==> config.mk <==
export PLATFORM = asap7
export DESIGN_NAME = seg7_display_ctrl_flat
export DESIGN_NICKNAME = d
export VERILOG_FILES = /design/src/rtl/seg7_pkg.sv /design/src/rtl/seg7_display_ctrl_if.sv /design/src/rtl/hex_to_seg7.sv /design/src/rtl/seg7_display_ctrl.sv /design/src/flat_wrapper.sv
export SDC_FILE = /design/constraint.sdc
export NUM_CORES = 1
export LEC_CHECK = 0
export BUFFER_PORTS_ARGS = -buffer_cell BUFx4_ASAP7_75t_R
export CORE_UTILIZATION = 30
export CORNER = WC
export CTS_CLUSTER_DIAMETER = 8
export DETAILED_ROUTE_END_ITERATION = 6
export GPL_ROUTABILITY_DRIVEN = 0
export PLACE_DENSITY_LB_ADDON = 0.12
export SLEW_MARGIN = 20
export SYNTH_ARGS = -nofsm -noshare
export SYNTH_HDL_FRONTEND = slang
export SYNTH_SLANG_ARGS = --single-unit
==> constraint.sdc <==
# times in ps, capacitances in fF
create_clock -name clk -period 580 [get_ports clk]
set_input_delay 29 -clock clk [delete_from_list [all_inputs] [get_ports clk]]
set_output_delay 29 -clock clk [all_outputs]
set_load 2 [all_outputs]
==> src/rtl/seg7_pkg.sv <==
// rtl/seg7_pkg.sv - shared constants and segment table for the 7-segment display controller
package seg7_pkg;

   localparam int ON_BIT  = 31;
   localparam int BLZ_BIT = 24;
   localparam int DP_LSB  = 16;

   localparam logic [6:0] SEG_BLANK = 7'h7F;

   // Active-low {g,f,e,d,c,b,a} patterns for hex digits 0..F
   localparam logic [6:0] HEX_SEG [16] = '{
      7'h40, 7'h79, 7'h24, 7'h30, 7'h19, 7'h12, 7'h02, 7'h78,
      7'h00, 7'h10, 7'h08, 7'h03, 7'h46, 7'h21, 7'h06, 7'h0E
   };

   // Bits of the live register that actually exist for a given digit count
   function automatic logic [31:0] live_mask(input int num_digits);
      logic [31:0] m;
      m = '0;
      for (int i = 0; i < num_digits; i++) begin
         m[4*i +: 4]  = 4'hF;
         m[DP_LSB+i]  = 1'b1;
      end
      m[BLZ_BIT] = 1'b1;
      m[ON_BIT]  = 1'b1;
      return m;
   endfunction

endpackage

==> src/rtl/seg7_display_ctrl_if.sv <==
// rtl/seg7_display_ctrl_if.sv - CPU-side write/readback bus of the display peripheral
interface seg7_display_ctrl_if;

   logic        we;
   logic [31:0] wdata;
   logic [31:0] rdata;

   modport master (output we, output wdata, input rdata);
   modport slave  (input we, input wdata, output rdata);

endinterface

==> src/rtl/hex_to_seg7.sv <==
// rtl/hex_to_seg7.sv - combinational hex nibble to active-low 7-segment decoder
module hex_to_seg7
   import seg7_pkg::*;
(
   input  logic [3:0] hex,
   output logic [6:0] seg
);

   assign seg = HEX_SEG[hex];

endmodule

==> src/rtl/seg7_display_ctrl.sv <==
// rtl/seg7_display_ctrl.sv - memory-mapped multiplexed 7-segment display with tear-free frame commit
module seg7_display_ctrl
   import seg7_pkg::*;
#(
   parameter int CLK_HZ     = 50_000_000,
   parameter int FRAME_HZ   = 250,
   parameter int NUM_DIGITS = 4
) (
   input  logic                  clk,
   input  logic                  rst,
   seg7_display_ctrl_if.slave    bus,
   output logic [6:0]            seg,
   output logic                  dp,
   output logic [NUM_DIGITS-1:0] an
);

   localparam int DIV   = CLK_HZ / (FRAME_HZ * NUM_DIGITS);
   localparam int CNT_W = (DIV > 2) ? $clog2(DIV) : 1;
   localparam int IDX_W = $clog2(NUM_DIGITS);
   localparam logic [31:0] LIVE_MASK = live_mask(NUM_DIGITS);

   if (DIV < 2) begin : g_div_check
      $error("seg7_display_ctrl: refresh divider must be at least 2");
   end
   if (NUM_DIGITS < 2 || NUM_DIGITS > 8) begin : g_digit_check
      $error("seg7_display_ctrl: NUM_DIGITS must be in 2..8");
   end

   logic [31:0]           live;
   logic [31:0]           act;
   logic [CNT_W-1:0]      cnt;
   logic [IDX_W-1:0]      idx;
   logic                  tick;
   logic                  last_idx;
   logic                  wrap;
   logic [3:0]            digit [NUM_DIGITS];
   logic [NUM_DIGITS-1:0] dp_mask;
   logic [3:0]            cur_digit;
   logic [6:0]            seg_raw;
   logic                  upper_zero;
   logic                  blank;

   for (genvar i = 0; i < NUM_DIGITS; i++) begin : g_digit
      assign digit[i] = act[4*i +: 4];
   end

   assign dp_mask   = act[DP_LSB +: NUM_DIGITS];
   assign tick      = (cnt == CNT_W'(DIV - 1));
   assign last_idx  = (idx == IDX_W'(NUM_DIGITS - 1));
   assign wrap      = tick && last_idx;
   assign cur_digit = digit[idx];

   hex_to_seg7 u_hex (
      .hex (cur_digit),
      .seg (seg_raw)
   );

   // A digit is a leading zero when it and every more-significant digit are zero
   always_comb begin
      upper_zero = 1'b1;
      for (int i = 0; i < NUM_DIGITS; i++) begin
         if (i >= int'(idx) && digit[i] != 4'h0) begin
            upper_zero = 1'b0;
         end
      end
   end

   assign blank = act[BLZ_BIT] && (idx != '0) && upper_zero;

   always_ff @(posedge clk) begin
      if (rst) begin
         live <= '0;
         act  <= '0;
         cnt  <= '0;
         idx  <= '0;
         an   <= '1;
         seg  <= SEG_BLANK;
         dp   <= 1'b1;
      end else begin
         if (bus.we) begin
            live <= bus.wdata & LIVE_MASK;
         end
         cnt <= tick ? '0 : cnt + 1'b1;
         if (tick) begin
            idx <= last_idx ? '0 : idx + 1'b1;
         end
         // Shadow copy only changes between frames so a frame never mixes two values
         if (wrap) begin
            act <= live;
         end
         if (act[ON_BIT]) begin
            an  <= ~(NUM_DIGITS'(1) << idx);
            seg <= blank ? SEG_BLANK : seg_raw;
            dp  <= ~dp_mask[idx];
         end else begin
            an  <= '1;
            seg <= SEG_BLANK;
            dp  <= 1'b1;
         end
      end
   end

   assign bus.rdata = live;

endmodule

==> src/flat_wrapper.sv <==
// flat-port wrapper written by rule: the top's interface ports become plain ports
module seg7_display_ctrl_flat import seg7_pkg::*;
#(
   parameter int CLK_HZ     = 50_000_000,
   parameter int FRAME_HZ   = 250,
   parameter int NUM_DIGITS = 4
)
  (clk, rst, seg, dp, an, bus_we, bus_wdata, bus_rdata);
  seg7_display_ctrl_if bus_i ();
  input  logic clk;
  input  logic rst;
  output logic [6:0] seg;
  output logic dp;
  output logic [NUM_DIGITS-1:0] an;
  input wire logic [$bits(bus_i.we)-1:0] bus_we;
  input wire logic [$bits(bus_i.wdata)-1:0] bus_wdata;
  output wire logic [$bits(bus_i.rdata)-1:0] bus_rdata;
  assign bus_i.we = bus_we;
  assign bus_i.wdata = bus_wdata;
  assign bus_rdata = bus_i.rdata;
  seg7_display_ctrl #(.CLK_HZ(CLK_HZ), .FRAME_HZ(FRAME_HZ), .NUM_DIGITS(NUM_DIGITS)) u_core (.clk(clk), .rst(rst), .bus(bus_i), .seg(seg), .dp(dp), .an(an));
endmodule
# Yosys cells after proc, flatten, opt, wreduce, memory -nomap -nowiden
# Memories as Yosys holds them, arrays and structs flattened. A register that Yosys moved wholly into a read port is not among the register bits.
# Index checks and enable logic that the tools add are counted.
# op_classes
n_shift	1
mux	10
n_reduce_logical	14
n_lt_le_gt_ge	5
n_eq_ne	2
bitwise_logic	5
n_addsub	2
# ops
op	count
16-bit by 1-bit adder with 16-bit output (second input constant)	1
16-bit == test (second input constant)	1
4-bit nonzero test	4
4-bit binary-select mux with 2-bit select	1
4-bit 2-to-1 mux	2
1-bit logical AND	6
1-bit 2-to-1 mux	5
4-bit inverter with 5-bit output	1
1-bit by 2-bit >= comparator with 1-bit output (first input constant)	2
4-bit inverter	1
2-bit OR reduction	2
1-bit by 2-bit << shifter with 4-bit output (first input constant)	1
3-bit >= comparator (second input constant)	1
2-bit by 3-bit less-than comparator with 1-bit output (second input constant)	1
2-bit inverter with 3-bit output	1
3-bit OR reduction	1
2-bit by 1-bit adder with 2-bit output (second input constant)	1
1-bit binary-select mux with 2-bit select	1
2-bit == test (second input constant)	1
2-bit >= comparator (first input constant)	1
2-bit 2-to-1 mux	1
1-bit inverter	2
2-bit nonzero test	1
# word_totals
word_cells	46
reg_bits	67
in_bits	35
mem_bits_ro	112
n_memories	1
# memory_table
memory	depth	width	rd	rd_ports_with_merged_regs	wr	line_no	rtl
(name not given)	16	7	1	1	0	hex_to_seg7.sv:9	assign seg = HEX_SEG[hex];

# Depth between registers and ports, before layout
# Gate-level depths: netlist (run 1).
# logic_depth
word_depth	8
ltp_mapped	7
depth_no_buf	5

# By module
# Synthesis (run 1) repeated with hierarchy kept, for this count alone.
# unflattened
hier_cells	462
hier_area_um2	55.666
# modules_own_cells
module	cells_per_inst	seq_area_each_um2	area_each_um2	n_inst
seg7_display_ctrl	431	21.578	52.663	1
hex_to_seg7	31	0.000	3.003	1

# Worst setup path before layout (run 1)
# Ideal clock, no wire load.
# synth_path
path_type	reg2reg
startpoint	register u_core.cnt[0]
endpoint	register u_core.cnt[15]
n_path_buf	0
path_stages_with_launch	6
setup_time_ps	27.6
arrival_ps	437.4
slack_ps	115.0
cell_sequence	DFFHQNx1 -> OR5x2 -> OR5x1 -> OR4x1 -> XOR2x2 -> AND2x4
# synth_via
elab_chain_len	2
word_cells_on_any_way	3
# synth_lines
item	line_no	rtl
start: declaration	seg7_display_ctrl.sv:31	logic [CNT_W-1:0] cnt;
start signal: assignment	seg7_display_ctrl.sv:83	cnt <= tick ? '0 : cnt + 1'b1;
parallel branches: the longest is 2 deep, another holds 16-bit by 1-bit adder with 16-bit output	n/a	
# Parallel ways; which one is timed is not known.
# A chain may end at the register's enable or synchronous reset.

# Final worst setup path (run 1)
# Ends and elaborated chain as after synthesis.

==> metrics.cfg, run 1 <==
[outcome]
status=complete, no violations

[clock_network]
cts_buffer_depth=2
cts_hold_buffers=0
numCtsBuffers=9
cts.sinks=74
cts_root_buffer=BUFx4
cts-resized-gates=0
insertion_delay_ps=93
clk_pin_slew_worst_paths_ps=35
cts_setup_buffers=0
h-tree-depth=3
cts_tree=done

[setup_path]
cp-end-kind=register
critical_path.reg2reg.startpoint=u_core.cnt[0]
path_max_fanout=6
startpoint_type=register
arrival_ps=561
path_class=reg -> reg
crit_required_ps=657
crit_start=u_core.cnt[0]

[power]
p_leak_nw=771
ir_worst_vdd_uv=1100
switchingPower_uw=49.8
p_per_area_nw_per_um2=3820
combPwrFrac_pct=9.3
internal_power_uw=174
clkPwrFrac_pct=36.1
seq_power_share_pct=54.6
switching_share_pct=22.1

[route]
wl_um=882
vias=3273
ant_nets=0
drtPass1Iterations=3
first_iter_violations=54
viasPerCell=6.02
drcViolationCount=0
wire_per_inst_um=1.62

[timing]
hold_viol_final=0
maxSlewViolCount=0
rsz0062_at_grt=no
skew_ps=6.72
fmax_ghz=2.06
fin_setup_tns_ps=0
relSlewSlack_pct=34.4
period_share_pct=83.5
setup_violations=0
timing_worst_slew_pin_value_ps=210
fin_crit_ps=484

[logic_synthesis]
yosysSeqAreaShare_pct=40.6
synth_top_cell_area_share_pct=40.6
syn_inst=437
ys_ff_latch=74
synth_area_leader_cell=DFFHQNx1
synth_ff_type=DFFHQNx1
synth.cell_area_um2=53.1
yosys_warnings=1
ys_types=31
synth.avg_cell_area_um2=0.122
synthTopCellsByArea=DFFHQNx1 (41%), OA211x2 (11%), NAND2x1 (11%)
synth-async-reset-ratio_pct=0

[job]
max_cap_viol_count=0

[placed_design]
place.port_buffers=58
place_area_um2=57.1
hpwlAfterDp_um=636

[cells_and_area]
drive_above_1_share_pct=37.1
multi_input_area_um2=23.1
final_cell_area_um2=58.9
area_growth_pct=10.8
final_common_cell=DFFHQNx1
seq_area_um2=21.6
final_cell_mix=DFFHQNx1 (74), INVx1 (67), BUFx4 (67)
nFillCells=859
final_nets=479
diodes=0

[global_routing]
grt_pass1_wl_um=1440
grt_max_degree=49
grt_pass1_vias=3175
track_usage_pct=4.86
gr-total-overflow=0

[min_path]
hold_start=bus_wdata[19]
worstHoldPathType=in -> reg

[floorplan]
core_um2=171
io_pins=79
start_util_pct=31.0
die_h_um=15.3
die_x_um=15.3
row_count=48
die_area_um2=234

-- worst paths after layout --
kind | cells past startpoint | endpoint | slack [ps]
max | 5 | u_core.cnt[15] | 96
min | 4 | u_core.bus.rdata[19] | 18
max reg2reg | 5 | u_core.cnt[15] | 96
min reg2reg | 2 | u_core.cnt[9] | 103
-- worst max-delay path, stage by stage (launching register included) --
cell and delay, ps:
DFFHQNx1 110, OR5x2 101, OR5x1 99, OR4x1 74, XOR2x2 56, AND2x4 26
-- sequential cells by signal, indices dropped and copies added, names as in the netlist --
signal	count
u_core.dp	1
u_core.cnt	16
u_core.bus.rdata	22
u_core.idx	2
u_core.seg	7
u_core.act	22
u_core.an	4
-- logic make-up (layout without fill, tap and decap cells) --
logic type                 after synthesis  after routing  synth area share (%)
DFF                                     74             74                  40.6
adders and majority gates                1              1                 0.247
buffers and inverters                  142            144                  15.8
xor gates and xnor gates                 3              3                 0.905
AOI/OAI and AO/OA                       78             78                  18.6
other                                    1             10                0.0823
and+or+nand+nor                        138            138                  23.8
-- cell type report --
type,count,area share (%)
repair buffers,61,10.5
flip-flops and latches,74,36.7
multi-input cells,220,39.3
clock buffers,14,2.87
tie cells,10,0.743
clock inverters,1,0.124
inverters,68,5.08
well taps,96,4.75
-- routing by layer --
metal  vias to the layer above  track usage [%]  wire (um)
M1                        1389                -          -
M2                        1727             11.2        401
M3                         115             8.14        369
M4                          42             2.75         70
M5                           0             2.06         41
M6                           0                0          0
M7                           -                0          0
-- stage by stage --
step / total power, mW / cells / utilization [%] / hold WS, ps / setup slack [ps]
6_report: 0.225 / 544 / 34.3 / 17.8 / 95.7
5_1_grt: 0.232 / 544 / 34.3 / 12.2 / 85.4
4_1_cts: 0.227 / 544 / 34.3 / 13.5 / 97.5
3_5_place_dp: 0.148 / 529 / 33.3 / 102 / 96.2
3_3_place_gp: 0.148 / 529 / 33.3 / 102 / 99.3
2_1_floorplan: 0.143 / 446 / - / 57.5 / 115
-- synthesized netlist by cell type (all sizes together) (2+ instances only) --
master / instances
OR5: 4
OR2: 10
XOR2: 2
AND3: 20
OR3: 8
DFFHQN: 74
NOR2: 5
AND4: 8
OR4: 4
AOI211: 4
AO211: 6
AO221: 3
AND2: 13
OA211: 52
BUF: 74
AO21: 9
NAND2: 64
INV: 68
-- power groups by stage --
stage	sequential, mW	combinational, mW	clock (mW)
floorplan	0.127	0.0162	0
global placement	0.127	0.0211	0
detailed placement	0.127	0.0211	0
CTS	0.123	0.0212	0.0832
global route	0.123	0.0222	0.0870
finish	0.123	0.0209	0.0812
(Power assumes the default switching activity.)
==> run 2: changes to the inputs <==
==> constraint.sdc (replaced) <==
# times in ps, capacitances in fF
create_clock -name clk -period 420 [get_ports clk]
set_input_delay 21 -clock clk [delete_from_list [all_inputs] [get_ports clk]]
set_output_delay 21 -clock clk [all_outputs]
set_load 2 [all_outputs]
==> run 2 against run 1 <==
The flow now finishes with violations (setup timing); combinational power up 45%; clock power up 47%; register-to-register slack worse by 99 ps; critical path type unchanged.
==> metrics.cfg, run 2 (synthesis gave the netlist of run 1 again) <==
[timing]
hold_viol_final=0  ; unchanged
period_share_pct=101  ; +17 points
rsz0062_at_grt=yes
fmax_ghz=2.36  ; +15%
maxSlewViolCount=0  ; unchanged
fin_setup_tns_ps=-2.85  ; -2.85 ps
worst_slack_ps=-2.85  ; -98.6 ps
skew_ps=6.11  ; -0.614 ps
fin_crit_ps=423  ; -61.4 ps
timing_worst_slew_pin_value_ps=204  ; -6.29 ps
relSlewSlack_pct=36.3  ; +2.0 points
setup_violations=1  ; +1

[floorplan]
die_h_um=15.3  ; unchanged
start_util_pct=31.0  ; unchanged
die_area_um2=234  ; unchanged
core_um2=171  ; unchanged
io_pins=79  ; unchanged
row_count=48  ; unchanged
die_x_um=15.3  ; unchanged

[global_routing]
track_usage_pct=5.04  ; +0.19 points
grt_pass1_vias=3232  ; +1.8%
grt_max_degree=49  ; unchanged
gr-total-overflow=0  ; unchanged
grt_pass1_wl_um=1480  ; +2.9%

[setup_path]
path_class=reg -> reg
cp_top_family=simple AND/OR/NAND/NOR gates
crit_required_ps=498  ; -159 ps
critPathMaxStageDelay_ps=94  ; -16 ps
crit_start=u_core.cnt[1]
critPathBufInv=0  ; unchanged
crit_path_cell_trace=OR5x2, OR5x1, OR4x1, XOR2x2, AND2x4
crit_cells=5  ; unchanged
worstReg2RegEnd=u_core.cnt[15]
worst-r2r-setup-slack_ps=-3  ; -99 ps
arrival_ps=501  ; -60 ps
path_max_fanout=3  ; -3
critical_path.reg2reg.startpoint=u_core.cnt[1]
startpoint_type=register
critPathSlowestCell=OR5x2
reg2regPathDepth=5  ; unchanged
crit_end=u_core.cnt[15]
cp-end-kind=register

[placed_design]
placed_cells=547  ; +3.4%
dp_slack_ps=-11.7  ; -108 ps
hpwlAfterDp_um=661  ; +3.8%
place.port_buffers=58  ; unchanged

[outcome]
violations=setup timing
status=finished, violations left

[power]
p_leak_nw=825  ; +7.0%
ir_worst_vdd_uv=1520  ; +38%
p_per_area_nw_per_um2=5200  ; +36%

[route]
viasPerCell=5.95  ; -1.1%
ant_nets=0  ; unchanged
vias=3381  ; +3.3%
wl_m3_um=391  ; +6.0%
drcViolationCount=0  ; unchanged
wirelength_m2_um=394  ; -1.7%
wl_um=905  ; +2.6%
wl_m4_um=74  ; +5.7%
first_iter_violations=59  ; +9.3%
drtPass1Iterations=2  ; -1
wire_per_inst_um=1.59  ; -1.7%

[cells_and_area]
nFillCells=864  ; +0.58%
area_growth_pct=15.1
final_common_cell=DFFHQNx1
diodes=0  ; unchanged
final_cell_mix=DFFHQNx1 (74), BUFx4 (67), INVx1 (66)
final_nets=502  ; +4.8%
drive_above_1_share_pct=40.7  ; +3.6 points
fin_cells=568  ; +4.4%

[clock_network]
cts_root_buffer=BUFx4
clk_pin_slew_worst_paths_ps=35  ; about the same
h-tree-depth=3  ; unchanged
cts_tree=done
cts.sinks=74  ; unchanged
numCtsBuffers=9  ; unchanged
insertion_delay_ps=92  ; about the same
cts_buffer_depth=2  ; unchanged

[min_path]
worstHoldPathType=in -> reg

[job]
max_cap_viol_count=0  ; unchanged

## run 2: how the worst min path moves through the flow
| stage | start | to | slack, ps | depth (start not counted) |
|---|---|---|---|---|
| floorplan | rst | u_core.cnt[5] | 49 | 2 |
| CTS | bus_wdata[0] | u_core.bus.rdata[0] | 7 | 4 |
| global route | bus_wdata[13] | u_core.bus.rdata[13] | 4 | 4 |
| global placement | u_core.cnt[14] | u_core.cnt[14] | 107 | 2 |
| finish | bus_wdata[15] | u_core.bus.rdata[15] | 11 | 4 |
| detailed placement | u_core.cnt[13] | u_core.cnt[13] | 108 | 2 |
## run 2: per-layer routing
| layer | vias up | track usage (%) | share of wire, % |
|---|---|---|---|
| M7 | - | 0 | 0 |
| M1 | 1436 | - | - |
| M4 | 42 | 2.70 | 8.2 |
| M2 | 1778 | 11.1 | 44 |
| M6 | 0 | 0 | 0 |
| M5 | 0 | 2.28 | 5.0 |
| M3 | 125 | 8.89 | 43 |
## run 2: through the flow
stage	total power [mW]	hold slack (ps)	utilization (%)	area [um2]
6_report	0.318	11.3	35.7	61.1
3_5_place_dp	0.206	108	34.2	58.6
4_1_cts	0.322	7.19	35.3	60.5
2_1_floorplan	0.198	49.5	-	53.6
3_3_place_gp	0.206	107	34.2	58.6
5_1_grt	0.329	3.85	35.7	61.1
## run 2: worst reg2reg max path, delay by kind of cell, from the launching register on
kind	cells	stage delay, ps
XOR/XNOR	1	55
flip-flops	1	84
AND/OR/NAND/NOR	4	270
## run 2: repair_timing
item                                    CTS  global route
hold buffers                              0             0
setup buffers                             0             5
endpoints found under the setup margin    6             7
pin swaps                                 6             6
resized for setup                         2             7
## run 2: power by group
group	leakage [nW]	internal, mW	switching (mW)
clock	33.2	0.0642	0.0550
sequential	204	0.167	0.00107
combinational	588	0.0155	0.0142
total	825	0.247	0.0703
## run 2: final cells by class
| cell class | instances | area (um2) | share of cell area, % |
|---|---|---|---|
| Clock buffer | 16 | 1.92 | 3.15 |
| Inverter | 68 | 3.00 | 4.91 |
| Multi-Input combinational cell | 220 | 23.3 | 38.1 |
| Sequential cell | 74 | 21.6 | 35.3 |
| Tap cell | 96 | 2.80 | 4.58 |
| Tie cell | 10 | 0.437 | 0.715 |
| Timing Repair Buffer | 84 | 8.14 | 13.3 |
